## src/rtl/conv3_pkg.sv

```systemverilog
// ============================================================================
// Module   : conv3_pkg
// Brief    : Shared widths, saturation bounds and FSM encoding for conv3_acc.
// Revision : 1.0
// ============================================================================
`default_nettype none

package conv3_pkg;

  localparam int MUL_W     = 22;
  localparam int ACC_W     = 24;
  localparam int OUT_W     = 8;
  localparam int SHIFT_MAX = 23;

  localparam int OUT_MAX   = 127;
  localparam int OUT_MIN   = -128;

  typedef enum logic [1:0] {
    ST_ACC  = 2'd0,
    ST_FIN  = 2'd1,
    ST_HOLD = 2'd2
  } state_t;

endpackage

`default_nettype wire

```

## src/rtl/conv3_postproc.sv

```systemverilog
// ============================================================================
// Module   : conv3_postproc
// Brief    : Bias add, rounding arithmetic right shift, ReLU and saturation.
// Revision : 1.0
// ============================================================================
`default_nettype none

module conv3_postproc #(
  parameter int ACC_W = 24,
  parameter int OUT_W = 8
) (
  input  logic signed [ACC_W-1:0] i_acc,
  input  logic signed [15:0]      i_bias,
  input  logic        [4:0]       i_shift,
  input  logic                    i_relu_en,
  output logic signed [OUT_W-1:0] o_data,
  output logic                    o_sat
);

  import conv3_pkg::*;

  // One guard bit beyond ACC_W+1 so the rounding offset can never wrap.
  localparam int SW = ACC_W + 2;

  logic        [4:0]    w_shift;
  logic signed [SW-1:0] w_sum;
  logic signed [SW-1:0] w_half;
  logic signed [SW-1:0] w_shr;
  logic signed [SW-1:0] w_res;

  always_comb begin
    w_shift = (i_shift > 5'(SHIFT_MAX)) ? 5'(SHIFT_MAX) : i_shift;
    w_sum   = $signed({{(SW-ACC_W){i_acc[ACC_W-1]}}, i_acc})
            + $signed({{(SW-16){i_bias[15]}}, i_bias});
    w_half  = (w_shift == 5'd0) ? '0 : (SW'(1) <<< (w_shift - 5'd1));
    w_shr   = (w_sum + w_half) >>> w_shift;

    w_res = w_shr;
    if (i_relu_en && (w_shr < 0)) begin
      w_res = '0;
    end

    o_sat  = 1'b0;
    o_data = w_res[OUT_W-1:0];
    if (w_res > SW'(OUT_MAX)) begin
      o_data = OUT_W'(OUT_MAX);
      o_sat  = 1'b1;
    end else if (w_res < SW'(OUT_MIN)) begin
      o_data = OUT_W'(OUT_MIN);
      o_sat  = 1'b1;
    end
  end

endmodule

`default_nettype wire

```

## src/rtl/conv3_acc.sv

```systemverilog
// ============================================================================
// Module   : conv3_acc
// Brief    : Accumulates N_STEPS conv3 partial sums per pixel, requantizes and
//            presents the signed result on a valid/ready port.
// Revision : 1.0
// ============================================================================
`default_nettype none

module conv3_acc #(
  parameter int N_STEPS = 4,
  parameter int MUL_W   = conv3_pkg::MUL_W,
  parameter int ACC_W   = conv3_pkg::ACC_W,
  parameter int OUT_W   = conv3_pkg::OUT_W
) (
  input  logic                    clk,
  input  logic                    rst_n,
  input  logic                    clear,
  input  logic                    in_valid,
  output logic                    in_ready,
  input  logic signed [MUL_W-1:0] mul_plus,
  output logic        [1:0]       sel,
  input  logic signed [15:0]      bias,
  input  logic        [4:0]       shift,
  input  logic                    relu_en,
  output logic                    out_valid,
  input  logic                    out_ready,
  output logic signed [OUT_W-1:0] out_data,
  output logic                    out_sat
);

  import conv3_pkg::*;

  // N_STEPS must stay within 1..4; the step index is only 2 bits wide.
  localparam logic [1:0] C_LAST = 2'(N_STEPS - 1);

  state_t                  r_state;
  logic        [1:0]       r_cnt;
  logic signed [ACC_W-1:0] r_acc;
  logic                    r_in_ready;
  logic                    r_out_valid;
  logic signed [OUT_W-1:0] r_out_data;
  logic                    r_out_sat;

  logic                    w_beat;
  logic signed [ACC_W-1:0] w_mul_ext;
  logic signed [OUT_W-1:0] w_pp_data;
  logic                    w_pp_sat;

  assign w_beat    = in_valid && r_in_ready;
  assign w_mul_ext = $signed({{(ACC_W-MUL_W){mul_plus[MUL_W-1]}}, mul_plus});

  assign in_ready  = r_in_ready;
  assign sel       = r_cnt;
  assign out_valid = r_out_valid;
  assign out_data  = r_out_data;
  assign out_sat   = r_out_sat;

  conv3_postproc #(
    .ACC_W (ACC_W),
    .OUT_W (OUT_W)
  ) u_postproc (
    .i_acc     (r_acc),
    .i_bias    (bias),
    .i_shift   (shift),
    .i_relu_en (relu_en),
    .o_data    (w_pp_data),
    .o_sat     (w_pp_sat)
  );

  always_ff @(posedge clk or negedge rst_n) begin
    if (!rst_n) begin
      r_state     <= ST_ACC;
      r_cnt       <= 2'd0;
      r_acc       <= '0;
      r_in_ready  <= 1'b1;
      r_out_valid <= 1'b0;
      r_out_data  <= '0;
      r_out_sat   <= 1'b0;
    end else if (clear) begin
      r_state     <= ST_ACC;
      r_cnt       <= 2'd0;
      r_acc       <= '0;
      r_in_ready  <= 1'b1;
      r_out_valid <= 1'b0;
    end else begin
      case (r_state)
        ST_ACC: begin
          if (w_beat) begin
            r_acc <= r_acc + w_mul_ext;
            if (r_cnt == C_LAST) begin
              r_cnt      <= 2'd0;
              r_in_ready <= 1'b0;
              r_state    <= ST_FIN;
            end else begin
              r_cnt <= r_cnt + 2'd1;
            end
          end
        end
        ST_FIN: begin
          r_out_data  <= w_pp_data;
          r_out_sat   <= w_pp_sat;
          r_out_valid <= 1'b1;
          r_state     <= ST_HOLD;
        end
        ST_HOLD: begin
          if (r_out_valid && out_ready) begin
            r_out_valid <= 1'b0;
            r_acc       <= '0;
            r_in_ready  <= 1'b1;
            r_state     <= ST_ACC;
          end
        end
        default: begin
          r_state    <= ST_ACC;
          r_cnt      <= 2'd0;
          r_in_ready <= 1'b1;
        end
      endcase
    end
  end

endmodule

`default_nettype wire

```

## config.mk

```make
export PLATFORM = ihp-sg13g2
export DESIGN_NAME = conv3_acc
export DESIGN_NICKNAME = d
export VERILOG_FILES = /design/src/rtl/conv3_pkg.sv /design/src/rtl/conv3_postproc.sv /design/src/rtl/conv3_acc.sv
export SDC_FILE = /design/constraint.sdc
export NUM_CORES = 1
export LEC_CHECK = 0
export BUFFER_PORTS_ARGS = -buffer_cell sg13g2_buf_2
export CAP_MARGIN = 0
export CORE_MARGIN = 24
export CORE_UTILIZATION = 65
export DETAILED_ROUTE_END_ITERATION = 8
export GPL_ROUTABILITY_DRIVEN = 1
export GPL_TIMING_DRIVEN = 1
export PLACE_DENSITY_LB_ADDON = 0.25
export SLEW_MARGIN = 15
export SYNTH_ARGS = -nofsm -noshare
export SYNTH_HDL_FRONTEND = slang
export SYNTH_SLANG_ARGS = --single-unit
```

## constraint.sdc

```tcl
create_clock -name clk -period 4.3 [get_ports clk]
set_clock_uncertainty 0.2 [all_clocks]
set_input_delay 0.43 -clock clk [delete_from_list [all_inputs] [get_ports clk]]
set_output_delay 0.43 -clock clk [all_outputs]
set_load 0.01 [all_outputs]
```

* Word level (Yosys, flattened, before mapping)
Cells that the tools add are included.
Operators by class: $add $sub $neg 5, $lt $le $gt $ge 4, equality and inequality tests 8, shift operators 2, muxes and demuxes 28, bitwise gates (word level) 1, reductions and logical operators 14
Operators by type and width (number):
- $mux W24 | 3
- $mux W26 | 2
- $pmux W24 S2 | 1
- $add A26 B26 Y26 | 1
- $gt A26 B8 Y1 const B | 1
- $lt A26 B1 Y1 const B | 1
- $lt A26 B8 Y1 const B | 1
- $sshl A1 B5 Y26 const A | 1
- $sshr A26 B5 Y26 | 1
- $add A24 B16 Y25 | 1
- $add A24 B22 Y24 | 1
- $mux W8 | 2
- $mux W2 | 7
- $ne A3 B3 Y1 const B | 3
- $mux W1 | 8
- $pmux W2 S3 | 1
- $reduce_and A2 Y1 | 3
- $reduce_and A3 Y1 | 2
- $reduce_bool A3 Y1 | 2
- $gt A5 B5 Y1 const B | 1
- $logic_not A5 Y1 | 1
- $mux W5 | 1
- $sub A5 B1 Y5 const B | 1
- $eq A2 B2 Y1 const B | 2
- other kinds (12) | 14
Storage, ports and cells: flip-flop bits (word level) 39, output and inout port bits 13

* Longest topological paths before layout
Gate-level depths: netlist (run 1).
depth in word-level cells 13, mapped depth 28, gate-level depth less buffers 20

* By module
A second synthesis (run 1) with hierarchy kept.
Unflattened totals: cells, all modules 1540, area, all modules 17407.5 sq um
By module, submodules not included:
- conv3_postproc | times used 1, cells an instance 1185, area each 12312.9 sq um, seq. area each 0.0 sq um
- conv3_acc | times used 1, cells an instance 355, area each 5094.7 sq um, seq. area each 1910.6 sq um

* Worst setup path after synthesis (run 1)
OpenSTA, ideal clock, no wires.
kind input port to flip-flop, start in bias[1], end reg r_out_data[4], in the netlist out_data[4], setup time 0.127 ns, arrival time 3.648 ns, setup slack 0.325 ns, cell stages on the path 25, cell sequence a22oi_1 -> or3_1 -> a21o_1 -> buf_4 -> a221oi_1 -> buf_4 -> a21o_2 -> xor2_1 -> xor2_1 -> nand4_1 -> a21o_1 -> buf_1 -> a21oi_1 -> o21ai_1 -> a221oi_1 -> buf_1 -> mux2_1 -> mux2_2 -> nand4_1 -> or4_1 -> a221oi_1 -> and3_1 -> buf_8 -> a21oi_2 -> o21ai_1
On the way: longest elaborated chain between the ends 9
RTL lines:
- start: declaration | RTL line conv3_acc.sv:22 | input logic signed [15:0] bias,
- $add A24 B16 Y25 (*) | RTL line conv3_postproc.sv:34 | + $signed({{(SW-16){i_bias[15]}}, i_bias});
- $add A26 B26 Y26 (*) | RTL line conv3_postproc.sv:36 | w_shr = (w_sum + w_half) >>> w_shift;
- $sshr A26 B5 Y26 (*) | RTL line conv3_postproc.sv:36
- $lt A26 B1 Y1 | RTL line conv3_postproc.sv:39 | if (i_relu_en && (w_shr < 0)) begin
- $logic_and A1 B1 Y1 | RTL line conv3_postproc.sv:39
- $mux W26 (*) | RTL line conv3_postproc.sv:39
- $lt A26 B8 Y1 | RTL line conv3_postproc.sv:48 | end else if (w_res < SW'(OUT_MIN)) begin
- $mux W8 | RTL line conv3_postproc.sv:48
- $mux W8 (*) | RTL line conv3_postproc.sv:45 | if (w_res > SW'(OUT_MAX)) begin
- end signal: assignment | RTL line conv3_acc.sv:100 | r_out_data <= w_pp_data;
- end: declaration | RTL line conv3_acc.sv:41 | logic signed [OUT_W-1:0] r_out_data;
Mark *: on every way between the ends. The rest lies on a longest branch, timed or not. A chain may end at the register's enable or synchronous reset.

* Final worst setup path (run 1)
start in bias[4], end reg r_out_data[4], in the netlist out_data[4]
Same word-level chain as after synthesis.

==> summary.md, run 1 <==
| Metric | Value |
|---|---|
| Max-fanout violation count | 0 |
| CTS H-tree depth | 3 |
| Standard-cell rows | 39 |
| Die ar. | 39200 um^2 |
| ANT nets after route | 0 |
| IO Pins | 62 |
| Tapcell Cnt | 0 |
| Antenna diodes | 0 |
| Core outline area | 22100 um^2 |
| Largest stage delay, worst path | 0.25 ns |
| Post-Syn Nets | 1391 |
| Vias in the first global route | 9222 |
| Cell area after synthesis | 14600 um^2 |
| Worst hold slack | 0.0895 ns |
| Total iterations of the first detailed-routing run | 4 |
| FF+latch count, synth | 39 |
| # hold bufs at CTS | 0 |
| Die Span X | 198 um |
| TritonCTS Sinks | 39 |
| Crit start category | input pin |
| Rel. slew slack | 86.2% |
| Average vias per placed instance | 6.99 |
| GRT Residual Overflow | 0 |
| Initial antenna violation count | 0 |
| Synth cell types | 35 |
| Worst slew pin tran | 0.345 ns |
| Critical-path top delay cell | a221oi_1 |
| Routed via count | 10236 |
| Crit path capture type | flop |
| DP Area | 15300 um^2 |
| Post-synthesis instance total | 1342 |
| Buf+Inv Stages, Crit Path | 5 |
| Kind of critical path | input pin to flop |
| Register area share after synthesis | 13.0% |
| Fin crit share | 97.2% |
| Worst EP required | 4.15 ns |
| Main synth FF type | dfrbpq_1 |
| Tmin final | 4.18 ns |
| Top Family by Delay on Critical Path | compound AO/OA/AOI/OAI gates |
| Total Routing Usage GR | 11.6% |
| Final instance area | 15800 um^2 |
| Outcome | finished clean |
| Fraction of layout cells with a size suffix above 1 | 7.17% |
| First DRT Iteration DRCs | 913 |
| DP Wirelength | 29000 um |
| Max cap viols | 0 |
| CP most frequent cell | a221oi_1 |
| Pins Over Slew Limit | 0 |
| Mean Syn Cell Area | 10.9 um^2 |
| Root Buffer Master | buf_8 |
| RD Place Congestion | 0.546 |
| Routed length per instance | 24.0 um |
| Bufs on Longest Clock Path | 2 |
| Clock Latency Late Sink | 0.18 ns |
| First-pass GRT wire length | 55100 um |
| CTS Buf Count | 9 |
| Critical Path AT | 4.03 ns |
| Initial Util | 66.3% |
| Most frequent cells in the layout | nand2_1, buf_1, o21ai_1 |
| TritonCTS clock tree | done |
| Clock transition at path regs | 0.03 ns |
| Power density cells | 116 nW/um^2 |
| Largest net degree at the start of global routing | 9 |
| DR DRC count | 0 |
| Worst hold path class | flop to flop |
| Final hold vios | 0 |
| Worst ir drop on vdd | 1400 uV |
| Crit Path Max Fanout | 7 |
| Chip Height | 198 um |
| Area Overhead vs Synth | 7.88% |
| PortBufs | 61 |
| Static leakage | 454 nW |
| Final wirelength | 35200 um |
| F_max | 239 MHz |
| Layout Nets | 1514 |
| Synth warn | 1 |
| Final setup fails | 0 |
==> sequential cells by signal, indices dropped and copies added, names as in the netlist <==
signal / flops
out_sat: 1
out_valid: 1
r_acc: 24
r_state: 2
in_ready: 1
sel: 2
out_data: 8
==> layer usage <==
layer   wire length (um)  vias up  track usage, %
Metal5                24        -               0
Metal4              3700        6           0.827
Metal3             14800      625            17.2
Metal2             16700     4605            30.0
Metal1                 -     5000               -
==> through the flow <==
stage          setup slack (ns)  power [W]  util [%]  setup TNS (ns)  std cells
2_1_floorplan             0.325    0.00130         -               0       1342
3_3_place_gp             0.0277    0.00150      69.1               0       1425
3_5_place_dp            -0.0892    0.00152      69.1          -0.540       1425
4_1_cts                  0.0412    0.00178      70.1               0       1435
5_1_grt                 -0.0782    0.00195      71.6          -0.449       1464
6_report                  0.118    0.00184      71.6               0       1464
==> repair_timing <==
item                                    CTS  global route
gates resized for setup                   0            20
setup buffers                             0            29
endpoints found under the setup margin    0             8
==> power breakdown <==
part | total, W | switching [W] | internal [W]
Combinational | 0.00104 | 0.000616 | 0.000422
Clock | 0.000252 | 0.0000981 | 0.000154
Sequential | 0.000545 | 0.0000249 | 0.000520
Total | 0.00184 | 0.000739 | 0.00110
==> logic make-up (layout without fill, tap and decap cells) <==
group	count (synthesis)	after routing	synth area share [%]
and+or+nand+nor	638	638	38.0
AOI/OAI and AO/OA	366	366	25.8
buffers and inverters	176	298	8.71
xor gates and xnor gates	77	77	7.63
muxes	46	46	6.80
DFF	39	39	13.0
==> layout make-up <==
type	instances	area [um^2]
Multi-Input combinational cell	1127	11500
Sequential cell	39	1910
Fill cell	1202	6280
Clock inverter	1	5.44
Clock buffer	9	212
Timing Repair Buffer	230	1830
Inverter	58	316
==> path summary, 6_finish.rpt <==
path,from,end,slack [ns],depth (start not counted)
max in group asynchronous,rst_n,r_state[1],2.78,4
worst min-delay path,out_sat,out_sat,0.09,2
worst max-delay path,bias[4],out_data[4],0.12,25
min in group asynchronous,rst_n,r_acc[19],0.27,1
worst max register to register,r_acc[5],out_data[4],0.17,25
worst min register to register,out_sat,out_sat,0.09,2
==> Yosys cell counts (all sizes together), types with 28 or more instances <==
library cell / instances / area, um^2
a21o: 38 / 484
a21oi: 105 / 969
a22oi: 28 / 304
inv: 58 / 316
buf: 118 / 960
xnor2: 55 / 798
a221oi: 46 / 668
nand3: 60 / 544
o21ai: 149 / 1350
nand2: 155 / 1120
dfrbpq: 39 / 1910
nor2: 145 / 1050
mux2: 38 / 691
nor3: 46 / 425
and2: 50 / 454
==> worst reg2reg max path, delay by kind of cell, from the launching register on <==
| family | cells | stage delay, ns |
|---|---|---|
| AOI/OAI and AO/OA | 12 | 1.89 |
| and+or+nand+nor | 6 | 0.77 |
| buffers and inverters | 5 | 0.64 |
| DFF | 1 | 0.23 |
| xor gates and xnor gates | 1 | 0.15 |
| muxes | 1 | 0.12 |
No activity file was read; power rests on OpenSTA's default activity.
==> inputs of run 2 (changes only) <==
--- a/config.mk
+++ b/config.mk
@@ -12,7 +12,7 @@
 export DETAILED_ROUTE_END_ITERATION = 8
 export GPL_ROUTABILITY_DRIVEN = 1
 export GPL_TIMING_DRIVEN = 1
-export PLACE_DENSITY_LB_ADDON = 0.25
+export PLACE_DENSITY = 0.84
 export SLEW_MARGIN = 15
 export SYNTH_ARGS = -nofsm -noshare
 export SYNTH_HDL_FRONTEND = slang
==> run 2 against run 1 <==
Net effect: clock-buffer cell count did not move; routed wire length rose by 0.29%; power rose by 0.14%; final area rose by 0.11%; first-iteration DRC count rose by 15%; non-clock buffer count rose by 7; worst setup slack got worse by 0.0046 ns; via count rose by 1.1%; register-to-register slack barely moved; worst hold slack got worse by 0.0016 ns; critical endpoint is now out_data[2].
==> summary.md, run 2 (synthesis gave the netlist of run 1 again) <==
| Metric | Value |
|---|---|
| Routed via count | 10346 (was 10236) |
| Static leakage | 468 nW (was 454 nW) |
| Rel. slew slack | 83.5% (was 86.2%) |
| TritonCTS clock tree | done (unchanged) |
| Worst ir drop on vdd | 2020 uV (was 1400 uV) |
| Largest net degree at the start of global routing | 9 (unchanged) |
| Kind of critical path | input pin to flop (unchanged) |
| Outcome | finished clean (unchanged) |
| Most frequent cells in the layout | buf_1, nand2_1, o21ai_1 (was nand2_1, buf_1, o21ai_1) |
| TritonCTS Sinks | 39 (unchanged) |
| Die ar. | 39200 um^2 (unchanged) |
| First DRT Iteration DRCs | 1047 (was 913) |
| Filler instances | 1131 (was 1202) |
| Chip Height | 198 um (unchanged) |
| Initial antenna violation count | 0 (unchanged) |
| Largest stage delay, worst path | 0.23 ns (was 0.25 ns) |
| Metal4 Wirelength | 3820 um (was 3700 um) |
| PortBufs | 61 (unchanged) |
| Tot Pwr | 0.00184 W (about the same) |
| Worst hold path class | flop to flop (unchanged) |
| F_max | 239 MHz (about the same) |
| Pins Over Slew Limit | 0 (unchanged) |
| Crit start category | input pin (unchanged) |
| Critical Path AT | 4.03 ns (about the same) |
| Max-fanout violation count | 0 (unchanged) |
| Finished Layout Cells | 1471 (was 1464) |
| CTS H-tree depth | 3 (unchanged) |
| Metal2 Routed Length | 16600 um (was 16700 um) |
| Placed cells | 1432 (was 1425) |
| Vias in the first global route | 9319 (was 9222) |
| Core outline area | 22100 um^2 (unchanged) |
| Layout Nets | 1521 (was 1514) |
| Total iterations of the first detailed-routing run | 5 (was 4) |
| DP Wirelength | 29200 um (was 29000 um) |
| Most common cell after layout, fill and taps aside | buf_1 |
| Standard-cell rows | 39 (unchanged) |
| Total Routing Usage GR | 11.9% (was 11.6%) |
| First-pass GRT wire length | 56400 um (was 55100 um) |
| Tmin final | 4.19 ns (was 4.18 ns) |
| Fraction of layout cells with a size suffix above 1 | 7.00% (was 7.17%) |
| Clock transition at path regs | 0.03 ns (about the same) |
| Sum of negative setup slack | 0 ns (unchanged) |
| CTS Buf Count | 9 (unchanged) |
| Worst EP required | 4.14 ns (was 4.15 ns) |
| DR DRC count | 0 (unchanged) |
| RD Place Congestion | 0.541 (was 0.546) |
| Bufs on Longest Clock Path | 2 (unchanged) |
| ANT nets after route | 0 (unchanged) |
| Final setup fails | 0 (unchanged) |
| Final wirelength | 35300 um (was 35200 um) |
| Crit path capture type | flop (unchanged) |
| Most flops, register | r_acc (unchanged) |
| IO Pins | 62 (unchanged) |
| Root Buffer Master | buf_8 (unchanged) |
| Tapcell Cnt | 0 (unchanged) |
| Die Span X | 198 um (unchanged) |
| Average vias per placed instance | 7.03 (was 6.99) |
| Routed length per instance | 24.0 um (about the same) |
| Critical-path top delay cell | o21ai_1 (was a221oi_1) |
| Max reg flops | 24 (unchanged) |
| GRT Residual Overflow | 0 (unchanged) |
| Max cap viols | 0 (unchanged) |
| Initial Util | 66.3% (unchanged) |
| Antenna diodes | 0 (unchanged) |
| Crit Path Max Fanout | 6 (was 7) |
| Power density cells | 116 nW/um^2 (about the same) |
| Clock Latency Late Sink | 0.18 ns (about the same) |
| Area Overhead vs Synth | 8.00% (was 7.88%) |
| Worst slew pin tran | 0.414 ns (was 0.345 ns) |
| Final hold vios | 0 (unchanged) |
| Fin crit share | 97.4% (was 97.2%) |
| Routed Metal3 length | 14800 um (about the same) |
## run 2: cell count changes in the layout (fill, tap and decap cells not counted), moves of 3 or more
cell / previous run / this run
buf_1: 155 / 160
nor3_1: 40 / 44
nor3_2: 6 / 2
buf_2: 73 / 76
## run 2: final cells by class
class                   instances  area [um^2]  area share (%)
clock buffers                   9          212            1.34
clock inverters                 1         5.44          0.0344
inverters                      58          316            2.00
multi-input cells            1127        11500            72.7
flip-flops and latches         39         1910            12.1
repair buffers                237         1870            11.8
## run 2: what timing repair did
action                                  CTS  global route
resized for setup                         0            14
endpoints found under the setup margin    0             8
hold buffers                              0             0
setup buffers                             0            29
## run 2: worst max-delay path: cells and delay by family
family	cells	cell delay, ns
AO/OA/AOI/OAI	9	1.46
AND/OR/NAND/NOR	8	1.21
buffers and inverters	7	0.80
multiplexers	1	0.13
## run 2: worst paths after layout
kind,to,startpoint,depth (start not counted),slack [ns]
worst max register to register,out_data[2],r_acc[4],24,0.16
max in group asynchronous,out_data[0],rst_n,4,2.87
min in group asynchronous,r_acc[9],rst_n,1,0.28
worst max-delay path,out_data[2],bias[4],25,0.11
worst min register to register,out_data[6],out_data[6],2,0.09
worst min-delay path,out_data[6],out_data[6],2,0.09
## run 2: per-layer routing
layer | track usage, % | vias to the layer above | part of all wire, %
Metal1 | - | 5004 | -
Metal5 | 0 | - | 0.18
Metal3 | 17.5 | 673 | 42
Metal4 | 0.805 | 15 | 11
Metal2 | 30.7 | 4654 | 47
## run 2: power breakdown
group | switching [W] | internal (W) | total, W
Sequential | 0.0000227 | 0.000520 | 0.000543
Clock | 0.000101 | 0.000154 | 0.000255
Combinational | 0.000618 | 0.000422 | 0.00104
Total | 0.000742 | 0.00110 | 0.00184
## run 2: stage by stage
step                instance area, um^2  hold slack, ns  util, %  worst slack (ns)
global route                      15800           0.114     71.6           -0.0773
finish                            15800          0.0879     71.6             0.114
global placement                  15300          0.0808     69.3            0.0139
CTS                               15500          0.0929     70.3            0.0908
detailed placement                15300          0.0833     69.3           -0.0984
floorplan                         14600          0.0908        -             0.325
==> inputs of run 3 (changes only) <==
--- a/config.mk
+++ b/config.mk
@@ -12,7 +12,7 @@
 export DETAILED_ROUTE_END_ITERATION = 8
 export GPL_ROUTABILITY_DRIVEN = 1
 export GPL_TIMING_DRIVEN = 1
-export PLACE_DENSITY = 0.84
+export PLACE_DENSITY = 0.87
 export SLEW_MARGIN = 15
 export SYNTH_ARGS = -nofsm -noshare
 export SYNTH_HDL_FRONTEND = slang
==> run 3 against run 2 <==
Net effect: final cell count down 1.0%; maximum frequency about the same; clock-buffer cell count unchanged; die area unchanged; worst hold slack better by 0.0025 ns; final area down 0.80%; via count unchanged; critical path type unchanged; largest cell class unchanged; highest routed layer unchanged.
==> summary.md, run 3 (synthesis gave the netlist of run 1 again) <==
| Metric | Value |
|---|---|
| Average vias per placed instance | 7.11 (was 7.03) |
| Static leakage | 476 nW (was 468 nW) |
| Largest net degree at the start of global routing | 9 (unchanged) |
| Final WS setup | 0.112 ns (was 0.114 ns) |
| Max-fanout violation count | 0 (unchanged) |
| Power density cells | 117 nW/um^2 (was 116 nW/um^2) |
| Worst ir drop on vdd | 1970 uV (was 2020 uV) |
| Final wirelength | 35500 um (was 35300 um) |
| Fin crit share | 97.4% (about the same) |
| IO Pins | 62 (unchanged) |
| Total iterations of the first detailed-routing run | 5 (unchanged) |
| Chip Height | 198 um (unchanged) |
| Tapcell Cnt | 0 (unchanged) |
| Initial antenna violation count | 0 (unchanged) |
| Routed via count | 10346 (unchanged) |
| Most common cell after layout, fill and taps aside | nand2_1 (was buf_1) |
| RD Place Congestion | 0.583 (was 0.541) |
| DR DRC count | 0 (unchanged) |
| First DRT Iteration DRCs | 938 (was 1047) |
| Vias in the first global route | 9450 (was 9319) |
| Tot Pwr | 0.00183 W (was 0.00184 W) |
| Tmin final | 4.19 ns (about the same) |
| Worst hold path class | flop to flop (unchanged) |
| Core outline area | 22100 um^2 (unchanged) |
| Clock Latency Late Sink | 0.18 ns (about the same) |
| Die Span X | 198 um (unchanged) |
| Routed length per instance | 24.4 um (was 24.0 um) |
| Max reg flops | 24 (unchanged) |
| Standard-cell rows | 39 (unchanged) |
| RSZ-0062 raised after global routing | yes |
| Bufs on Longest Clock Path | 2 (unchanged) |
| ANT nets after route | 0 (unchanged) |
| Critical Path AT | 4.04 ns (was 4.03 ns) |
| Crit Path Max Fanout | 7 (was 6) |
| TritonCTS clock tree | done (unchanged) |
| Root Buffer Master | buf_8 (unchanged) |
| Clock transition at path regs | 0.03 ns (about the same) |
| Die ar. | 39200 um^2 (unchanged) |
| CTS Buf Count | 9 (unchanged) |
| First-pass GRT wire length | 56700 um (was 56400 um) |
| Worst slew pin tran | 0.354 ns (was 0.414 ns) |
| GRT Residual Overflow | 0 (unchanged) |
| CTS H-tree depth | 3 (unchanged) |
| Pins Over Slew Limit | 0 (unchanged) |
| DP Wirelength | 29300 um (was 29200 um) |
| Final setup fails | 0 (unchanged) |
| Worst EP required | 4.15 ns (was 4.14 ns) |
| Antenna diodes | 0 (unchanged) |
| Crit path capture type | flop (unchanged) |
| Max cap viols | 0 (unchanged) |
| PortBufs | 61 (unchanged) |
| Kind of critical path | input pin to flop (unchanged) |
| Sum of negative setup slack | 0 ns (unchanged) |
| Fraction of layout cells with a size suffix above 1 | 6.59% (was 7.00%) |
| # hold bufs at CTS | 0 (unchanged) |
| Area Overhead vs Synth | 7.14% (was 8.00%) |
| Place WS | -0.123 ns (was -0.0984 ns) |
| F_max | 239 MHz (about the same) |
| Filler instances | 1129 (was 1131) |
| Total Routing Usage GR | 11.8% (was 11.9%) |
| Layout Nets | 1506 (was 1521) |
| Outcome | finished clean (unchanged) |
| Most frequent cells in the layout | nand2_1, o21ai_1, buf_1 (was buf_1, nand2_1, o21ai_1) |
| Most flops, register | r_acc (unchanged) |
| TritonCTS Sinks | 39 (unchanged) |
| Rel. slew slack | 85.9% (was 83.5%) |
| Crit start category | input pin (unchanged) |
| Initial Util | 66.3% (unchanged) |
| Final hold vios | 0 (unchanged) |
-- run 3: through the flow --
step	cell area [um^2]	std cells	utilization [%]	hold slack (ns)
after floorplan	14600	1342	-	0.0908
after global placement	15300	1424	69.1	0.0817
after detailed placement	15300	1424	69.1	0.0834
after CTS	15500	1434	70.1	0.0916
after global routing	15700	1456	71.1	0.115
final	15700	1456	71.1	0.0904
-- run 3: critical path, stage by stage --
cell and delay [ns]:
buf_2 0.09, o21ai_1 0.11, a21o_1 0.14, a221oi_1 0.21, buf_1 0.15, nand3_1 0.13
a21o_1 0.18, and3_1 0.12, o21ai_1 0.12, nand4_1 0.22, buf_1 0.13, a21oi_2 0.12
o21ai_1 0.10, a221oi_1 0.26, o21ai_1 0.12, buf_2 0.12, and2_1 0.14, a221oi_1 0.21
a221oi_1 0.15, or3_1 0.18, nor4_1 0.20, a22oi_1 0.13, buf_4 0.12, a221oi_1 0.10
a21oi_1 0.06
-- run 3: final timing paths --
kind	startpoint	end	slack (ns)	cells past startpoint
max	bias[4]	out_data[6]	0.11	25
min	out_sat	out_sat	0.09	2
max reg2reg	r_acc[1]	out_data[6]	0.21	24
min reg2reg	out_sat	out_sat	0.09	2
max in group asynchronous	rst_n	r_state[1]	3.03	3
min in group asynchronous	rst_n	r_acc[19]	0.30	1
-- run 3: what timing repair did --
action	4_1_cts	5_1_grt
endpoints found under the hold margin	0	0
setup buffers	0	22
gates resized for setup	0	9
endpoints found under the setup margin	0	8
-- run 3: metal layers --
| metal | share of wire (%) | up-vias | wire, um | global-route usage [%] |
|---|---|---|---|---|
| Metal3 | 41 | 700 | 14700 | 17.4 |
| Metal2 | 47 | 4655 | 16700 | 30.5 |
| Metal4 | 12 | 11 | 4110 | 1.05 |
| Metal1 | - | 4980 | - | - |
| Metal5 | 0.22 | - | 78 | 0 |
-- run 3: power breakdown --
group	switching, W	internal (W)
Sequential	0.0000240	0.000520
Combinational	0.000618	0.000416
Clock	0.000101	0.000154
Total	0.000743	0.00109
-- run 3: area by class of cell --
class / instances / area (um^2) / area share (%)
clock buffers: 9 / 212 / 1.35
clock inverters: 1 / 5.44 / 0.0347
inverters: 58 / 316 / 2.01
multi-input cells: 1127 / 11500 / 73.2
flip-flops and latches: 39 / 1910 / 12.2
repair buffers: 222 / 1750 / 11.2
